**config.mk**
```make
export PLATFORM = ihp-sg13g2
export DESIGN_NAME = ws2812b_tx
export DESIGN_NICKNAME = d
export VERILOG_FILES = /design/src/rtl/ws2812b_tx.sv
export SDC_FILE = /design/constraint.sdc
export NUM_CORES = 1
export LEC_CHECK = 0
export ABC_AREA = 1
export ABC_CLOCK_PERIOD_IN_PS = 7400
export BUFFER_PORTS_ARGS = -buffer_cell sg13g2_buf_2
export CORE_MARGIN = 18
export CORE_UTILIZATION = 40
export CTS_CLUSTER_DIAMETER = 100
export CTS_CLUSTER_SIZE = 4
export DETAILED_ROUTE_END_ITERATION = 8
export PLACE_DENSITY = 0.61
export SKIP_CTS_REPAIR_TIMING = 1
export SLEW_MARGIN = 30
export SYNTH_ARGS = -nofsm -noshare
export SYNTH_HDL_FRONTEND = slang
export SYNTH_SLANG_ARGS = --single-unit
```
**constraint.sdc**
```tcl
create_clock -name clk -period 7.4 [get_ports clk]
set_input_delay 0.74 -clock clk [delete_from_list [all_inputs] [get_ports clk]]
set_output_delay 0.74 -clock clk [all_outputs]
set_load 0.005 [all_outputs]
```
**src/rtl/ws2812b_tx.sv**
```systemverilog
// rtl/ws2812b_tx.sv - WS2812B one-wire NRZ serialiser for a NUM_LEDS x 24-bit GRB frame
module ws2812b_tx #(
    parameter int NUM_LEDS = 4,
    parameter int T0H      = 40,
    parameter int T0L      = 85,
    parameter int T1H      = 80,
    parameter int T1L      = 45,
    parameter int TRESET   = 5000
) (
    input  logic                      clk,
    input  logic                      reset,
    input  logic [24*NUM_LEDS-1:0]    frame,
    input  logic                      start,
    output logic                      dout,
    output logic                      busy,
    output logic                      done
);

    localparam int FW      = 24 * NUM_LEDS;
    localparam int MAX_H   = (T0H > T1H) ? T0H : T1H;
    localparam int MAX_L   = (T0L > T1L) ? T0L : T1L;
    localparam int MAX_BIT = (MAX_H > MAX_L) ? MAX_H : MAX_L;
    localparam int MAX_T   = (TRESET > MAX_BIT) ? TRESET : MAX_BIT;
    localparam int CW      = $clog2(MAX_T + 1);
    localparam int IW      = $clog2(FW);

    // Phase counter is loaded with (duration - 1) and counts down to zero.
    localparam logic [CW-1:0] H0  = CW'(T0H - 1);
    localparam logic [CW-1:0] H1  = CW'(T1H - 1);
    localparam logic [CW-1:0] L0  = CW'(T0L - 1);
    localparam logic [CW-1:0] L1  = CW'(T1L - 1);
    localparam logic [CW-1:0] RST = CW'(TRESET - 1);

    typedef enum logic [1:0] {IDLE, HIGH, LOW, LATCH} state_t;

    state_t          state, state_nxt;
    logic [CW-1:0]   cnt, cnt_nxt;
    logic [FW-1:0]   shreg, shreg_nxt;
    logic [IW-1:0]   idx, idx_nxt;
    logic            done_nxt;

    always_ff @(posedge clk or posedge reset) begin
        if (reset) begin
            state <= IDLE;
            cnt   <= '0;
            shreg <= '0;
            idx   <= '0;
            dout  <= 1'b0;
            busy  <= 1'b0;
            done  <= 1'b0;
        end else begin
            state <= state_nxt;
            cnt   <= cnt_nxt;
            shreg <= shreg_nxt;
            idx   <= idx_nxt;
            dout  <= (state_nxt == HIGH);
            busy  <= (state_nxt != IDLE);
            done  <= done_nxt;
        end
    end

    always_comb begin
        state_nxt = state;
        cnt_nxt   = cnt;
        shreg_nxt = shreg;
        idx_nxt   = idx;
        done_nxt  = 1'b0;
        case (state)
            IDLE: begin
                if (start) begin
                    shreg_nxt = frame;
                    idx_nxt   = IW'(FW - 1);
                    cnt_nxt   = frame[FW-1] ? H1 : H0;
                    state_nxt = HIGH;
                end
            end
            HIGH: begin
                if (cnt == '0) begin
                    cnt_nxt   = shreg[FW-1] ? L1 : L0;
                    state_nxt = LOW;
                end else begin
                    cnt_nxt = cnt - CW'(1);
                end
            end
            LOW: begin
                if (cnt != '0) begin
                    cnt_nxt = cnt - CW'(1);
                end else if (idx == '0) begin
                    cnt_nxt   = RST;
                    state_nxt = LATCH;
                end else begin
                    // Next bit's high time comes from the bit about to shift into the MSB.
                    shreg_nxt = {shreg[FW-2:0], 1'b0};
                    idx_nxt   = idx - IW'(1);
                    cnt_nxt   = shreg[FW-2] ? H1 : H0;
                    state_nxt = HIGH;
                end
            end
            LATCH: begin
                if (cnt == '0) begin
                    done_nxt  = 1'b1;
                    state_nxt = IDLE;
                end else begin
                    cnt_nxt = cnt - CW'(1);
                end
            end
            default: state_nxt = IDLE;
        endcase
    end

endmodule

```
==> results of run 1 <==
==> metal layers <==
metal / wire length, um / vias up / global-route usage, %
Metal1: - / 3008 / -
Metal4: 190 / 0 / 0
Metal5: 0 / - / 0
Metal3: 9360 / 54 / 11.2
Metal2: 10400 / 2319 / 15.6
==> cell families (layout without fill, tap and decap cells) <==
family	after synthesis	in the layout	synth area share (%)
flops	121	121	51.4
compound gates	218	218	17.2
xor+xnor	6	6	0.755
buf+inv	170	363	11.7
simple gates	286	286	18.9
==> metrics by stage <==
step	total power (uW)	worst slack [ns]	cells	instance area, um^2
global route	2520	4.36	994	13900
floorplan	1450	4.38	801	11500
finish	2420	4.64	994	13900
global placement	1520	4.78	938	12400
CTS	2430	4.66	994	13900
detailed placement	1530	4.66	938	12400
==> Yosys cell counts (all sizes together) <==
master  instances
nand2b          5
a21o            2
inv           123
nand3          12
nor4            1
nand4           3
buf            47
nor2          116
a22oi           2
xnor2           6
a21oi         101
nand2         134
nor2b           4
nor3            9
and3            2
o21ai         113
dfrbpq        121
==> where the power goes <==
| group | internal, uW | switching (uW) |
|---|---|---|
| Clock | 642 | 252 |
| Sequential | 1190 | 49.0 |
| Combinational | 125 | 155 |
==> worst max-delay path, delay by kind of cell (launching register included) <==
kind                   cells  cell delay [ns]
DFF                        1             0.20
buffers and inverters      6             1.05
and+or+nand+nor            8             1.33
AOI/OAI and AO/OA          1             0.04
==> cell type report <==
class | count | area [um^2] | share of cell area, %
Clock buffer | 49 | 1500 | 10.8
Clock inverter | 7 | 38.1 | 0.274
Inverter | 123 | 671 | 4.82
Multi-Input combinational cell | 510 | 4260 | 30.6
Sequential cell | 121 | 5930 | 42.6
Timing Repair Buffer | 184 | 1520 | 10.9
==> worst min path at each step <==
stage,cells past startpoint,end,slack (ns)
after floorplan,2,cnt[7],0.26
after global placement,2,cnt[7],0.28
after detailed placement,2,idx[3],0.29
after CTS,2,cnt[7],0.29
after global routing,2,cnt[7],0.30
final,2,cnt[7],0.28
==> sequential cells by signal (all words and copies together) (netlist names) <==
name and cells:
shreg 96, cnt 13, idx 7, state 2
busy 1, done 1, dout 1
==> results.sh, run 1 <==
export IMPL_worstPathCellList="nor2_2 -> nand4_1 -> nor3_2 -> nand3_1 -> nor2_2 -> nand3_1 -> nand2_2 -> buf_1 -> buf_1 -> buf_1 -> buf_1 -> buf_1 -> buf_1 -> nand2_1 -> o21ai_1"
export IMPL_synth_top_area_share_pct=51.4
export IMPL_hold_worst_slack_ns=0.285
export IMPL_rsz0062_at_grt="no"
export IMPL_num_vias=5381
export IMPL_grt_usage_pct=6.59
export IMPL_setup_viol=0
export IMPL_clk_latency_ns=0.37
export IMPL_fmax_ghz=0.363
export IMPL_cp_max_fo=8
export IMPL_synth_fp_nets=900
export IMPL_num_tap_cells=0
export IMPL_cp_arrival_ns=2.99
export IMPL_clkTransAtPathRegs_ns=0.02
export IMPL_die_y_um=206
export IMPL_maxSlewViolCount=0
export IMPL_cts_sinks=121
export IMPL_yosysWarnings=1
export IMPL_p_per_area_mw_per_mm2=174
export IMPL_min_path_type="reg -> reg"
export IMPL_ir_drop_mv=2.75
export IMPL_min_delay_start="cnt[7]"
export IMPL_first_iter_violations=211
export IMPL_routed_wl_um=20000
export IMPL_wire_per_inst_um=20.1
export IMPL_grt_antenna_before_repair=0
export IMPL_cts_tree="built"
export IMPL_cp_slowest_cell="nand4_1"
export IMPL_critPathLaunchType="flop"
export IMPL_p_leak_uw=0.965
export IMPL_drv_fanout=1
export IMPL_drc=0
export IMPL_cts_max_path_buffers=3
export IMPL_final_core_util_pct=49.4
export IMPL_die_area_mm2=0.0424
export IMPL_seq_area_frac_synth_pct=51.4
export IMPL_finalCritPeriodShare_pct=37.2
export IMPL_tightest_slew_ns=0.338
export IMPL_grt_max_degree=17
export IMPL_maxCapViolations=0
export IMPL_finClkSkew_ns=0.00498
export IMPL_worstReg2RegEnd="shreg[42]"
export IMPL_cts_root_buffer="buf_8"
export IMPL_grt_pass1_vias=5621
export IMPL_critPathMaxStageDelay_ns=0.28
export IMPL_syn_area_mm2=0.0115
export IMPL_cpMostUsedCell="buf_1"
export IMPL_final_cell_mix="nand2_1, inv_1, dfrbpq_1"
export IMPL_antenna_left=0
export IMPL_fillers=1701
export IMPL_initial_core_util_pct=40.9
export IMPL_syn_inst=801
export IMPL_gp_congestion=0.536
export IMPL_design_core_area_mm2=0.0282
export IMPL_vias_per_cell=5.41
export IMPL_grt_first_pass_wirelength_um=32500
export IMPL_setup_worst_path_end_class="flop"
export IMPL_violations="fanout limit"
export IMPL_htree_levels=5
export IMPL_tns_ns=0
export IMPL_ioPinCount=102
export IMPL_die_w_um=206
export IMPL_firstDrtPassIters=4
export IMPL_num_rows=44
export IMPL_finalHoldViolCount=0
export IMPL_ys_types=24
export IMPL_antenna_cells=0
export IMPL_syn_to_final_growth_pct=20.7
export IMPL_ys_ff_latch=121
export IMPL_r2r_slack_ns=4.64
export IMPL_crit_type="reg -> reg"
export IMPL_syn_avg_cell_area_um2=14.4
export IMPL_reg2reg_depth=15
export IMPL_period_needed_ns=2.76
export IMPL_crit_start="cnt[0]"
export IMPL_critPathRequiredTime_ns=7.63
export IMPL_finalNetCount=1088
export IMPL_synth_area_leaders="dfrbpq_1, o21ai_1, nand2_1"
export IMPL_dp_hpwl_um=15200
export IMPL_grt_remaining_overflow=0
export IMPL_slew_headroom_pct=86.5
export IMPL_final_common_cell="nand2_1"
export IMPL_critPathCapture="shreg[42]"
export IMPL_timing_rr_start="cnt[0]"
export IMPL_status="finished with violations"
export IMPL_cts_made_buffers=49
export IMPL_synth_top_area_cell="dfrbpq_1"
export IMPL_port_buffers=101
export IMPL_drive_gt1_share_pct=15.8
Power figures use the tool's default switching activity.
==> run 2: changes to the inputs <==
--- a/config.mk
+++ b/config.mk
@@ -5,15 +5,15 @@
 export SDC_FILE = /design/constraint.sdc
 export NUM_CORES = 1
 export LEC_CHECK = 0
-export ABC_AREA = 1
-export ABC_CLOCK_PERIOD_IN_PS = 7400
+export ABC_AREA = 0
+export ABC_CLOCK_PERIOD_IN_PS = 2500
 export BUFFER_PORTS_ARGS = -buffer_cell sg13g2_buf_2
 export CORE_MARGIN = 18
 export CORE_UTILIZATION = 40
 export CTS_CLUSTER_DIAMETER = 100
 export CTS_CLUSTER_SIZE = 4
 export DETAILED_ROUTE_END_ITERATION = 8
-export PLACE_DENSITY = 0.61
+export PLACE_DENSITY = 0.64
 export SKIP_CTS_REPAIR_TIMING = 1
 export SLEW_MARGIN = 30
 export SYNTH_ARGS = -nofsm -noshare
==> constraint.sdc (replaced) <==
create_clock -name clk -period 2.5 [get_ports clk]
set_input_delay 0.25 -clock clk [delete_from_list [all_inputs] [get_ports clk]]
set_output_delay 0.25 -clock clk [all_outputs]
set_load 0.005 [all_outputs]
==> run 2 against run 1 <==
Effect of this change: the run still ends with fanout limit unresolved; clock skew rose by 0.011 ns; critical endpoint is now shreg[40]; power is 120% higher; cell count fell by 29%; die area grew 0.33%; combinational power shrank 52%; count of clock-buffer cells in the layout stayed put.
==> results.sh, run 2 <==
export IMPL_status="finished with violations"
export IMPL_violations="fanout limit"
export IMPL_synth_top_area_cell="dfrbpq_1"
export IMPL_gr_usage_metal2_pct=15.6
export IMPL_clkTransAtPathRegs_ns=0.02
export IMPL_die_w_um=206
export IMPL_cts_tree="built"
export IMPL_seq_area_frac_synth_pct=51.2
export IMPL_swShare_pct=15.0
export IMPL_drv_fanout=1
export IMPL_timing_rr_start="state[0]"
export IMPL_htree_levels=5
export IMPL_first_iter_violations=224
export IMPL_min_delay_start="frame[0]"
export IMPL_firstDrtPassIters=4
export IMPL_cts_max_path_buffers=3
export IMPL_grt_usage_pct=6.75
export IMPL_synth_top_area_share_pct=51.2
export IMPL_biggestRegsByFlops="shreg x96, cnt x13, idx x7"
export IMPL_p_per_area_mw_per_mm2=386
export IMPL_post_place_ws_ns=0.565
export IMPL_num_tap_cells=0
export IMPL_multiInputGateArea_mm2=0.00497
export IMPL_antenna_left=0
export IMPL_p_int_uw=4560
export IMPL_synth_area_leaders="dfrbpq_1, mux2_1, o21ai_1"
export IMPL_ys_types=28
export IMPL_cts_root_buffer="buf_8"
export IMPL_grt_antenna_before_repair=0
export IMPL_grt_remaining_overflow=0
export IMPL_fmax_ghz=0.515
export IMPL_p_switching_uw=803
export IMPL_finClkSkew_ns=0.0155
export IMPL_r2r_slack_ns=0.56
export IMPL_yosysWarnings=1
export IMPL_drc=0
export IMPL_die_area_mm2=0.0425
export IMPL_grt_use_metal3_pct=11.8
export IMPL_slew_headroom_pct=85.1
export IMPL_largest_register="shreg"
export IMPL_synth_commonest_cells="mux2_1, dfrbpq_1, o21ai_1"
export IMPL_syn_to_final_growth_pct=20.1
export IMPL_gp_congestion=0.514
export IMPL_critPathRequiredTime_ns=2.75
export IMPL_final_cell_mix="mux2_1, dfrbpq_1, buf_2"
export IMPL_gr_max_usage_layer="Metal2"
export IMPL_ys_ff_latch=121
export IMPL_synth_fp_nets=617
export IMPL_tightest_slew_ns=0.372
export IMPL_cts_made_buffers=49
export IMPL_crit_type="reg -> reg"
export IMPL_maxSlewViolCount=0
export IMPL_wl_metal4_um=384
export IMPL_period_needed_ns=1.94
export IMPL_ir_drop_mv=4.25
export IMPL_syn_area_mm2=0.0116
export IMPL_vias_per_cell=6.36
export IMPL_gr_usage_metal4_pct=0.0210
export IMPL_worstReg2RegEnd="shreg[40]"
export IMPL_finalHoldViolCount=0
export IMPL_cp_max_fo=8
export IMPL_syn_inst=518
export IMPL_setup_viol=0
export IMPL_cp_arrival_ns=2.19
export IMPL_port_buffers=101
export IMPL_min_path_type="in -> reg"
export IMPL_yosys_most_used_dff="dfrbpq_1"
export IMPL_grt_pass1_vias=5021
export IMPL_ioPinCount=102
export IMPL_num_vias=4457
export IMPL_clk_latency_ns=0.37
export IMPL_fillers=1563
export IMPL_wire_per_inst_um=30.1
export IMPL_syn_avg_cell_area_um2=22.4
export IMPL_final_core_util_pct=49.3
export IMPL_grt_first_pass_wirelength_um=33100
export IMPL_largest_reg_flops=96
export IMPL_rsz0062_at_grt="no"
export IMPL_p_leak_uw=0.996
export IMPL_hold_depth=3
export IMPL_num_rows=44
export IMPL_pwr_share_clk_pct=49.4
export IMPL_combPwrFrac_pct=2.5
export IMPL_initial_core_util_pct=41.1
export IMPL_routed_wl_um=21100
export IMPL_metal3_wirelength_um=10300
export IMPL_drive_gt1_share_pct=22.5
export IMPL_regArea_mm2=0.00593
export IMPL_critPathLaunchType="flop"
export IMPL_p_seq_share_pct=48.2
export IMPL_final_common_cell="mux2_1"
export IMPL_antenna_cells=0
export IMPL_design_core_area_mm2=0.0282
export IMPL_dp_hpwl_um=15900
export IMPL_post_synth_top_count_cell="mux2_1"
export IMPL_worstHoldEndpoint="shreg[0]"
export IMPL_finalCritPeriodShare_pct=77.7
export IMPL_layout_setup_ws_ns=0.557
export IMPL_drt_metal2_wl_um=10400
export IMPL_reg2reg_depth=8
export IMPL_cts_sinks=121
export IMPL_maxCapViolations=0
export IMPL_tns_ns=0
export IMPL_setup_worst_path_end_class="flop"
export IMPL_grt_max_degree=17
export IMPL_finalNetCount=795
export IMPL_die_y_um=206
[run 2: cell types whose count changed in the layout (fill, tap and decap cells not counted), moves of 6 or more]
| cell | before | now |
|---|---|---|
| nor2_1 | 114 | 19 |
| inv_1 | 129 | 19 |
| nand2_1 | 132 | 17 |
| a21oi_1 | 101 | 15 |
| o21ai_1 | 113 | 30 |
| mux2_1 | 0 | 190 |
| a21o_1 | 2 | 8 |
| nand3_1 | 12 | 5 |
| a221oi_1 | 0 | 6 |
| buf_1 | 83 | 65 |
| xnor2_1 | 6 | 0 |
[run 2: critical path, stage by stage (launching register included)]
cell	delay, ns
dfrbpq_1	0.26
inv_1	0.16
nand2_1	0.16
buf_1	0.16
buf_1	0.24
buf_1	0.24
buf_1	0.26
mux2_1	0.22
mux2_1	0.11
[run 2: layer usage]
metal / vias to the layer above / share of wire, %
Metal2: 2047 / 49
Metal3: 83 / 49
Metal4: 4 / 1.8
Metal1: 2323 / -
Metal5: - / 0.014
[run 2: final cells by class]
cell class              instances  area share, %
repair buffers                166           9.98
clock inverters                 7          0.274
flip-flops and latches        121           42.6
multi-input cells             345           35.8
inverters                      13          0.522
clock buffers                  49           10.8
[run 2: logic make-up after synthesis]
kind of cell	count (synthesis)	share of synthesized area [%]
AOI/OAI and AO/OA	63	5.53
buffers and inverters	52	5.85
DFF	121	51.2
muxes	190	29.8
and+or+nand+nor	92	7.65
[run 2: how the worst max path moves through the flow]
stage	from	end	slack, ns	cells past startpoint
finish	state[0]	shreg[40]	0.56	8
CTS	state[0]	shreg[43]	0.53	8
detailed placement	state[0]	shreg[39]	0.56	8
global route	cnt[0]	shreg[19]	0.43	7
floorplan	reset	busy	0.98	1
global placement	cnt[0]	shreg[45]	0.69	7
[run 2: per-stage QoR]
step / instances / power [uW] / hold WS [ns] / cell area [um^2]
6_report: 701 / 5360 / 0.0895 / 13900
3_3_place_gp: 645 / 2740 / 0.306 / 12400
4_1_cts: 701 / 5390 / 0.0718 / 13900
5_1_grt: 701 / 5510 / 0.0843 / 13900
3_5_place_dp: 645 / 2740 / 0.303 / 12400
2_1_floorplan: 518 / 2670 / 0.266 / 11600
[run 2: power groups by stage]
| stage | sequential [uW] | clock (uW) | combinational (uW) |
|---|---|---|---|
| 5_1_grt | 2580 | 2780 | 146 |
| 3_5_place_dp | 2600 | 0 | 134 |
| 6_report | 2580 | 2650 | 133 |
| 3_3_place_gp | 2600 | 0 | 132 |
| 2_1_floorplan | 2610 | 0 | 60.9 |
| 4_1_cts | 2580 | 2670 | 136 |
